**src/rtl/cp0_int_sequencer.sv**
```systemverilog
`default_nettype none
// ============================================================================
// Module      : cp0_int_sequencer
// Description : CP0 interrupt entry/return sequencer. Conditions dev_irq into
//               hwint pulses and drives the EXL-set/EPC-write, vector and ERET
//               return sequence. Define CP0_INT_SYNC_EN to add a two-flop
//               synchronizer on dev_irq.
// Revision    : 1.0 - initial release
// ============================================================================
module cp0_int_sequencer #(
    parameter logic [31:0] VEC_ADDR = 32'h0000_4180
) (
    input  logic        clk,
    input  logic        reset,
    input  logic [5:0]  dev_irq,
    input  logic        intreq,
    input  logic        inst_done,
    input  logic        eret,
    input  logic [31:0] pc_next,
    input  logic [31:0] epc,
    output logic [5:0]  hwint,
    output logic        exlset,
    output logic        exlclr,
    output logic        cp0_we,
    output logic [31:0] pc_save,
    output logic        stall,
    output logic        redirect,
    output logic [31:0] redirect_pc,
    output logic [2:0]  irq_id,
    output logic        busy
);

    typedef enum logic [2:0] {
        ST_IDLE     = 3'd0,
        ST_WAIT_BND = 3'd1,
        ST_SAVE     = 3'd2,
        ST_VECTOR   = 3'd3,
        ST_HANDLER  = 3'd4,
        ST_RETURN   = 3'd5
    } state_t;

    state_t      r_state;
    logic [5:0]  w_lvl;
    logic [5:0]  r_lvl;
    logic [5:0]  r_hwint;
    logic [2:0]  w_irq_id;
    logic        r_exlset;
    logic        r_exlclr;
    logic        r_cp0_we;
    logic        r_stall;
    logic        r_redirect;
    logic        r_busy;
    logic [31:0] r_redirect_pc;
    logic [31:0] r_pc_save;

    // ------------------------------------------------------------------------
    // Interrupt line conditioning
    // ------------------------------------------------------------------------
`ifdef CP0_INT_SYNC_EN
    logic [5:0] r_sync1;
    logic [5:0] r_sync2;

    always_ff @(posedge clk or negedge reset) begin
        if (!reset) begin
            r_sync1 <= '0;
            r_sync2 <= '0;
        end else begin
            r_sync1 <= dev_irq;
            r_sync2 <= r_sync1;
        end
    end

    assign w_lvl = r_sync2;
`else
    assign w_lvl = dev_irq;
`endif

    // r_lvl doubles as the edge-detect history and the level seen by irq_id
    always_ff @(posedge clk or negedge reset) begin
        if (!reset) begin
            r_lvl   <= '0;
            r_hwint <= '0;
        end else begin
            r_lvl   <= w_lvl;
            r_hwint <= w_lvl & ~r_lvl;
        end
    end

    always_comb begin
        w_irq_id = 3'd7;
        for (int i = 5; i >= 0; i--) begin
            if (r_lvl[i]) begin
                w_irq_id = 3'(i);
            end
        end
    end

    // ------------------------------------------------------------------------
    // Entry/return sequencer; outputs are registered alongside the state so
    // each strobe is a clean one-cycle pulse aligned with its state.
    // ------------------------------------------------------------------------
    always_ff @(posedge clk or negedge reset) begin
        if (!reset) begin
            r_state       <= ST_IDLE;
            r_exlset      <= 1'b0;
            r_exlclr      <= 1'b0;
            r_cp0_we      <= 1'b0;
            r_stall       <= 1'b0;
            r_redirect    <= 1'b0;
            r_busy        <= 1'b0;
            r_redirect_pc <= '0;
            r_pc_save     <= '0;
        end else begin
            r_exlset      <= 1'b0;
            r_exlclr      <= 1'b0;
            r_cp0_we      <= 1'b0;
            r_stall       <= 1'b0;
            r_redirect    <= 1'b0;
            r_redirect_pc <= '0;
            case (r_state)
                ST_IDLE: begin
                    if (intreq && !(eret && inst_done)) begin
                        r_state <= ST_WAIT_BND;
                        r_busy  <= 1'b1;
                    end
                end
                ST_WAIT_BND: begin
                    // intreq is deliberately not re-checked: entry is atomic
                    if (inst_done) begin
                        r_pc_save <= pc_next;
                        r_state   <= ST_SAVE;
                        r_exlset  <= 1'b1;
                        r_cp0_we  <= 1'b1;
                        r_stall   <= 1'b1;
                    end
                end
                ST_SAVE: begin
                    r_state       <= ST_VECTOR;
                    r_redirect    <= 1'b1;
                    r_redirect_pc <= VEC_ADDR;
                    r_stall       <= 1'b1;
                end
                ST_VECTOR: begin
                    r_state <= ST_HANDLER;
                end
                ST_HANDLER: begin
                    if (eret && inst_done) begin
                        r_state       <= ST_RETURN;
                        r_exlclr      <= 1'b1;
                        r_redirect    <= 1'b1;
                        r_redirect_pc <= epc;
                        r_stall       <= 1'b1;
                    end
                end
                ST_RETURN: begin
                    r_state <= ST_IDLE;
                    r_busy  <= 1'b0;
                end
                default: begin
                    r_state <= ST_IDLE;
                    r_busy  <= 1'b0;
                end
            endcase
        end
    end

    assign hwint       = r_hwint;
    assign exlset      = r_exlset;
    assign exlclr      = r_exlclr;
    assign cp0_we      = r_cp0_we;
    assign pc_save     = r_pc_save;
    assign stall       = r_stall;
    assign redirect    = r_redirect;
    assign redirect_pc = r_redirect_pc;
    assign irq_id      = w_irq_id;
    assign busy        = r_busy;

    // ------------------------------------------------------------------------
    // Strobe invariants
    // ------------------------------------------------------------------------
    a_exl_excl: assert property (@(posedge clk) disable iff (!reset)
        !(exlset && exlclr));
    a_exlset_pulse: assert property (@(posedge clk) disable iff (!reset)
        exlset |=> !exlset);
    a_exlclr_pulse: assert property (@(posedge clk) disable iff (!reset)
        exlclr |=> !exlclr);
    a_we_pulse: assert property (@(posedge clk) disable iff (!reset)
        cp0_we |=> !cp0_we);
    a_redirect_pulse: assert property (@(posedge clk) disable iff (!reset)
        redirect |=> !redirect);

endmodule
`default_nettype wire

```
**config.mk**
```make
export PLATFORM = ihp-sg13g2
export DESIGN_NAME = cp0_int_sequencer
export DESIGN_NICKNAME = d
export VERILOG_FILES = /design/src/rtl/cp0_int_sequencer.sv
export SDC_FILE = /design/constraint.sdc
export NUM_CORES = 1
export LEC_CHECK = 0
export ABC_AREA = 1
export BUFFER_PORTS_ARGS = -buffer_cell sg13g2_buf_1
export CORE_ASPECT_RATIO = 1.1
export CORE_MARGIN = 20
export CORE_UTILIZATION = 51
export DETAILED_ROUTE_END_ITERATION = 7
export PLACE_DENSITY = 0.87
export SLEW_MARGIN = 30
export SYNTH_ARGS = -nofsm -noshare
export SYNTH_HDL_FRONTEND = slang
export SYNTH_SLANG_ARGS = --single-unit
```
**constraint.sdc**
```tcl
create_clock -name clk -period 2.1 [get_ports clk]
set_input_delay 0.42 -clock clk [delete_from_list [all_inputs] [get_ports clk]]
set_output_delay 0.42 -clock clk [all_outputs]
set_load 0.1 [all_outputs]
```
; ---- Yosys cells after proc, flatten, opt, wreduce, memory -nomap -nowiden
; Cells that the tools add are included.
[totals]
register_bits = 84
output_inout_bits = 79
input_bits = 75
[op_classes]
eq_ne = 7
n_reduce_logical = 8
muxes = 20
bitwise_logic = 3
[op_table]
columns = operator, n
row1 = 32-bit one-hot mux with 2 select lines, 1
row2 = 32-bit two-way mux, 1
row3 = 3-bit two-way mux, 8
row4 = 3-bit one-hot mux with 5 select lines, 1
row5 = 6-bit AND, 1
row6 = "3-bit by 2-bit equality test with 1-bit output, second input constant", 2
row7 = "2-bit != test, second input constant", 3
row8 = 6-bit NOT, 1
row9 = 1-bit two-way mux, 5
row10 = 1-bit one-hot mux with 2 select lines, 2
row11 = 2-bit AND reduction, 2
row12 = 4-bit OR reduction, 1
row13 = "3-bit by 1-bit equality test with 1-bit output, second input constant", 1
row14 = "3-bit equality test, second input constant", 1
row15 = 3-bit zero test, 1
row16 = 1-bit one-hot mux with 3 select lines, 1
row17 = 3-bit AND reduction, 1
row18 = 1-bit logical AND, 2
row19 = 2-bit two-way mux, 1
row20 = 1-bit zero test, 1
row21 = 1-bit NOT, 1

; ---- Depth between registers and ports, before layout
; Gate-level depths: netlist (run 1).
[logic_depth]
ltp_word = 6
mapped_depth = 7
ltp_nobuf = 7

; ---- Worst setup path after synthesis (run 1)
; No wires, ideal clock.
[synth_timing]
path_type = flip-flop to output port
from = register r_lvl[3]
to = output port irq_id[2]
slack_ns = 0.776
arrival_time_ns = 0.904
stages_incl_launch_ff = 3
required_time_ns = 1.680
path_cell_list = dfrbpq_1 -> nor2_1 -> nor2b_1
[synth_via]
elab_chain_cells = 4
[synth_lines]
columns = item, line
row1 = from (decl), 44  ; logic [5:0] r_lvl;
row2 = from (signal assigned), 84  ; r_lvl <= w_lvl;
row3 = 3-bit two-way mux (4 in a row), 92  ; if (r_lvl[i]) begin
row4 = to (decl), 29  ; output logic [2:0] irq_id,
; Every way passes these cells.

; ---- Final worst setup path (run 1)
; Ends and elaborated chain as after synthesis.

==> run_results.csv, run 1 <==
group,metric,value,unit
worst_setup_path,endpoint_kind,"output port",
worst_setup_path,r2r_setup_slack,0.87,ns
route,routed_wl,11.2,mm
worst_setup_path,cp_num_cells,3,
logic_synthesis,synth.avg_cell_area,27.0,µm²
clock_network,clock-sinks,84,
route,vias,1985,
cells_and_area,nNetsFinal,469,
clock_network,cts-root-buf,"buf_4",
cells_and_area,syn_to_final_growth,28.0,%
timing,rsz0062_at_grt,"no",
global_route,grt_max_degree,17,
placed_design,globalplace.congestion,0.577,
worst_setup_path,required,1.68,ns
logic_synthesis,synth_cells,208,
logic_synthesis,synth_area_leaders,"dfrbpq_1 (73%), mux2_1 (10%), nor2b_1 (4.2%)",
logic_synthesis,synth-seq-cells,84,
route,drc_errors,0,
logic_synthesis,ys_types,23,
timing,drv_fanout,1,
clock_network,cts_hold_buf,0,
power_and_ir_drop,p_seq_share,48.1,%
timing,whs,0.181,ns
die,die_x,140,µm
global_route,grt_antenna_before_repair,0,
clock_network,clock_path_buffers,2,
timing,finClkSkew,0.00194,ns
logic_synthesis,synth_nets,283,
route,drt_first_pass_iters,4,
die,row_count,28,
power_and_ir_drop,combPwrFrac,35.3,%
timing,finalCritPeriodShare,70.8,%
worst_setup_path,path_cells,"nor2_1 -> nor2b_1 -> buf_1",
cells_and_area,fin_area,7180,µm²
logic_synthesis,ys_seq_area_share,73.4,%
clock_network,cts_made_buffers,17,
worst_setup_path,r2r-start,"r_state[0]$_DFFE_PN0P_",
clock_network,clk_pin_slew,0.03,ns
power_and_ir_drop,p_sw_share,36.6,%
power_and_ir_drop,clkPwrFrac,16.6,%
cells_and_area,num_antenna_cells,0,
worst_setup_path,path_delay_family,"buffers and inverters",
status,violations,"fanout limit",
logic_synthesis,syn_area,5610,µm²
power_and_ir_drop,ir_worst_vdd,5.11,mV
worst_setup_path,worst-endpoint-arrival,1.07,ns
clock_network,cts.htree.levels,4,
placed_design,numPlacedInstances,375,
worst_setup_path,worstReg2RegEnd,"pc_save[27]$_DFFE_PN0P_",
cells_and_area,final_core_util,67.9,%
route,drtIter0Drc,80,
placed_design,pre_cts_ws,0.736,ns
worst_setup_path,crit_type,"flop to output port",
timing,setup_violations,0,
clock_network,clk_latency,0.33,ns
placed_design,io_buffers,153,
timing,fmax,673,MHz
worst_setup_path,crit_fanout,3,
worst_setup_path,setup.worst_path.start,"r_lvl[3]$_DFF_PN0_",
worst_setup_path,cpPeakStageDelay,0.35,ns
worst_setup_path,endpoint,"irq_id[2]",
logic_synthesis,yosys_warnings,1,
die,io_pins,154,
power_and_ir_drop,p_total,5.93,mW
clock_network,cts_tree,"built",
timing,finalWorstSetupSlack,0.614,ns
global_route,grt_pass1_vias,2109,
die,die_h,150,µm
global_route,grt_use_total,7.34,%
status,outcome,"complete, but fails checks",
timing,timing.final.crit_period,1.49,ns
global_route,grt-ovfl-total,0,
power_and_ir_drop,p_int,3.76,mW
worst_setup_path,rr_worst_depth,6,
worst_setup_path,crit_buf_inv,1,
placed_design,hpwl,9.44,mm
clock_network,post-cts-setup-buffer-count,0,
timing,hold_violations,0,
route,viasPerCell,4.91,
route,wl_per_cell,27.6,µm
cells_and_area,final_cells,404,
die,start_util,53.1,%
clock_network,cts-resized-gates,0,
job,maxCapViolations,0,
logic_synthesis,yosys.area.top_type,"dfrbpq_1",
timing,drv_slew,0,
power_and_ir_drop,leakagePower,260,nW
power_and_ir_drop,power.switching,2.17,mW
power_and_ir_drop,power_density,826,nW/µm²
global_route,grt_pass1_wl,16.1,mm
worst_setup_path,slowest_stage,"buf_1",
die,nWellTaps,0,
timing,slew_headroom,82.4,%
route,postRouteAntennaNets,0,
cells_and_area,drive_above_1_share,8.42,%
die,die_area,21000,µm²
placed_design,place_area,6720,µm²
timing,fin_setup_tns,0,ns
timing,tightest_slew,0.442,ns
die,fp.coreArea,10600,µm²
hold_path,worstHoldPathType,"input pin to flop",
logic_synthesis,netlist.area_leader.share,73.4,%
worst_setup_path,start_kind,"flop",
[cell usage in the layout (no fill, tap or decap)]
cell type / instances
buf_8: 16
nor2_1: 6
nand2_1: 11
nor2_2: 2
nor2b_1: 26
a21oi_1: 2
nor2b_2: 10
buf_2: 2
dfrbpq_1: 84
nand3b_1: 1
nor3_2: 1
o21ai_1: 3
nand2b_1: 3
inv_2: 1
buf_4: 1
mux2_1: 32
nand3_1: 1
nand2_2: 1
buf_1: 173
inv_1: 23
nor3_1: 2
a21o_1: 3
[worst min-delay path by stage]
stage	startpoint	endpoint	slack (ns)	cells after the start
2_1_floorplan	r_lvl[5]$_DFF_PN0_	hwint[5]$_DFF_PN0_	0.22	1
3_3_place_gp	r_lvl[5]$_DFF_PN0_	hwint[5]$_DFF_PN0_	0.23	1
3_5_place_dp	r_lvl[5]$_DFF_PN0_	hwint[5]$_DFF_PN0_	0.23	1
4_1_cts	dev_irq[2]	r_lvl[2]$_DFF_PN0_	0.17	1
5_1_grt	dev_irq[3]	r_lvl[3]$_DFF_PN0_	0.16	1
6_report	dev_irq[2]	r_lvl[2]$_DFF_PN0_	0.18	1
[flip-flops by register name, summed over array words and instances (netlist names)]
name / flops
busy: 1
cp0_we: 1
exlclr: 1
hwint: 6
pc_save: 32
r_lvl: 6
r_state: 3
redirect: 1
redirect_pc: 32
stall: 1
[power groups by stage]
stage / clock network, mW / logic (mW) / registers (mW)
2_1_floorplan: 0 / 0.506 / 4.13
3_3_place_gp: 0 / 2.07 / 2.86
3_5_place_dp: 0 / 2.10 / 2.88
4_1_cts: 1.00 / 2.11 / 2.86
5_1_grt: 1.05 / 2.18 / 2.88
6_report: 0.982 / 2.09 / 2.86
[per-layer routing]
layer	vias up	share of wire (%)	wire (µm)	GRT usage (%)
Metal5	-	0	0	0
Metal1	1121	-	-	-
Metal3	17	46	5100	11.6
Metal2	847	53	5950	18.7
Metal4	0	0.90	100	0
[worst register-to-register path, stage by stage (launching register included)]
cell and delay, ns:
dfrbpq_1 0.24, inv_1 0.06, nor3_2 0.07, nand2_1 0.18, buf_1 0.18, buf_1 0.20, mux2_1 0.18
[synthesized netlist by cell type, drive strengths merged]
cell type   n
a21oi       2
o21ai       3
nand2b      3
dfrbpq     84
nand3b      1
nand3       1
nor3        3
nand2      12
buf         8
inv        12
a21o        3
nor2        8
mux2       32
nor2b      36
[final cells by class]
| class | instances | area (µm²) |
|---|---|---|
| inverter | 12 | 67.1 |
| sequential | 84 | 4120 |
| timing repair buffer | 175 | 1270 |
| fill | 482 | 3390 |
| multi-input combinational | 104 | 1270 |
| clock inverter | 12 | 65.3 |
| clock buffer | 17 | 392 |
[kinds of logic after synthesis]
group                  share of synthesized area [%]
flip-flops                                      73.4
AND/OR/NAND/NOR                                 10.7
multiplexers                                    10.3
buffers and inverters                           4.08
AO/OA/AOI/OAI                                   1.49
(Power assumes the default switching activity.)
==> run 2: changes to the inputs <==
Settings changed: CORE_UTILIZATION 51 to 47, PLACE_DENSITY 0.87 to 0.81.
Clock period 2.1 ns to 1.5 ns, I/O delays scaled along.
==> run 2 against run 1 <==
The run still ends with fanout limit unresolved. Highest routed layer unchanged. Register-to-register slack got worse by 0.43 ns. Die area rose by 6.1%. Wire length decreased by 0.91%. Count of clock-buffer cells in the layout unchanged. Sequential power up 40%. Setup slack lost 0.48 ns. Critical path depth is the same. Via count shrank 1.0%. Design area up 0.76%. Largest cell class unchanged. Critical path type unchanged.
==> run_results.csv, run 2 (same netlist as run 1, synthesis figures left out) <==
group,metric,value,unit
worst_setup_path,endpoint_kind,"output port",
clock_network,cts_made_buffers,17,
hold_path,worstHoldPathType,"input pin to flop",
clock_network,post-cts-setup-buffer-count,0,
timing,drv_fanout,1,
cells_and_area,final_common_cell,"buf_1",
clock_network,clk_pin_slew,0.03,ns
hold_path,min_from,"dev_irq[5]",
die,fp.coreArea,11400,µm²
global_route,grt_pass1_vias,2137,
worst_setup_path,rr_worst_depth,6,
timing,finalWorstSetupSlack,0.136,ns
global_route,grt_pass1_wl,16.9,mm
route,routed_wl,11.1,mm
clock_network,cts-root-buf,"buf_4",
die,die_area,22300,µm²
die,io_pins,154,
power_and_ir_drop,power_density,1150,nW/µm²
worst_setup_path,worst-endpoint-arrival,1.06,ns
clock_network,cts.htree.levels,4,
worst_setup_path,crit_fanout,3,
timing,finalCritPeriodShare,90.9,%
clock_network,cts_tree,"built",
worst_setup_path,required,1.20,ns
worst_setup_path,crit_type,"flop to output port",
timing,drv_slew,0,
timing,fmax,733,MHz
global_route,grt_max_degree,17,
worst_setup_path,r2r-start,"r_state[0]$_DFFE_PN0P_",
global_route,grt_use_total,7.18,%
route,drtIter0Drc,71,
route,drt_first_pass_iters,4,
hold_path,hold_end,"r_lvl[5]$_DFF_PN0_",
clock_network,cts_hold_buf,0,
route,viasPerCell,4.84,
placed_design,globalplace.congestion,0.591,
clock_network,clk_latency,0.33,ns
cells_and_area,num_antenna_cells,0,
timing,fin_setup_tns,0,ns
cells_and_area,drive_above_1_share,9.85,%
route,drc_errors,0,
cells_and_area,syn_to_final_growth,28.9,%
power_and_ir_drop,leakagePower,304,nW
die,row_count,29,
timing,rsz0062_at_grt,"no",
placed_design,hpwl,9.39,mm
cells_and_area,nNetsFinal,471,
timing,setup_violations,0,
route,vias,1965,
die,die_x,144,µm
route,postRouteAntennaNets,0,
route,wl_per_cell,27.2,µm
timing,finClkSkew,0.00493,ns
die,nWellTaps,0,
placed_design,pre_cts_ws,0.370,ns
worst_setup_path,start_kind,"flop",
global_route,grt-ovfl-total,0,
timing,tightest_slew,0.454,ns
power_and_ir_drop,ir_worst_vdd,9.29,mV
timing,slew_headroom,81.9,%
global_route,grt_antenna_before_repair,0,
job,maxCapViolations,0,
die,start_util,49.4,%
timing,timing.final.crit_period,1.36,ns
timing,whs,0.0572,ns
die,die_h,155,µm
timing,hold_violations,0,
worst_setup_path,worstReg2RegEnd,"pc_save[6]$_DFFE_PN0P_",
status,outcome,"complete, but fails checks",
status,violations,"fanout limit",
placed_design,io_buffers,153,
clock_network,cts-resized-gates,0,
worst_setup_path,r2r_setup_slack,0.44,ns
cells_and_area,layout_common_cells,"buf_1 (169), dfrbpq_1 (84), mux2_1 (32)",
clock_network,clock-sinks,84,
hold_path,hold_path_depth,1,
clock_network,clock_path_buffers,2,
==> run 2: changes by cell type in the layout (fill, tap and decap cells not counted), sizes merged <==
cell / previous run / this run
buf: 192 / 194
==> run 2: through the flow <==
stage,cells,util [%],power [mW],cell area [µm²]
after floorplan,208,-,6.49,5610
after global placement,377,59.6,6.94,6780
after detailed placement,377,59.6,6.99,6780
after CTS,406,63.6,8.39,7230
after global routing,406,63.6,8.62,7230
final,406,63.6,8.32,7230
==> run 2: per-layer routing <==
layer / GRT usage, % / wire length (µm) / vias to the layer above
Metal1: - / - / 1125
Metal2: 17.5 / 5760 / 829
Metal3: 11.9 / 5270 / 11
Metal4: 0 / 29 / 0
Metal5: 0 / 0 / -
==> run 2: cell type report <==
class / count / area (µm²)
Fill cell: 554 / 4130
Sequential cell: 84 / 4120
Timing Repair Buffer: 177 / 1330
Multi-Input combinational cell: 104 / 1270
Clock buffer: 17 / 392
Inverter: 12 / 67.1
Clock inverter: 12 / 65.3
==> run 2: critical path: stages (launching register included) <==
cell	delay, ns
dfrbpq_1	0.19
nor2_1	0.08
nor2b_1	0.11
buf_1	0.35
==> run 2: worst max-delay path by stage <==
stage                     cells after the start  slack (ns)                from                        to
final                                         3        0.14  r_lvl[3]$_DFF_PN0_                 irq_id[2]
after global routing                          4        0.02  r_lvl[1]$_DFF_PN0_                 irq_id[1]
after CTS                                     3        0.11  r_lvl[3]$_DFF_PN0_                 irq_id[2]
after detailed placement                      6        0.37           inst_done  redirect_pc[3]$_DFF_PN0_
after global placement                        6        0.40           inst_done  redirect_pc[4]$_DFF_PN0_
after floorplan                               2        0.30  r_lvl[3]$_DFF_PN0_                 irq_id[2]
==> run 2: where the power goes <==
group | internal (mW) | switching, mW
Sequential | 3.81 | 0.190
Clock | 0.827 | 0.563
Combinational | 0.650 | 2.28
Total | 5.29 | 3.04
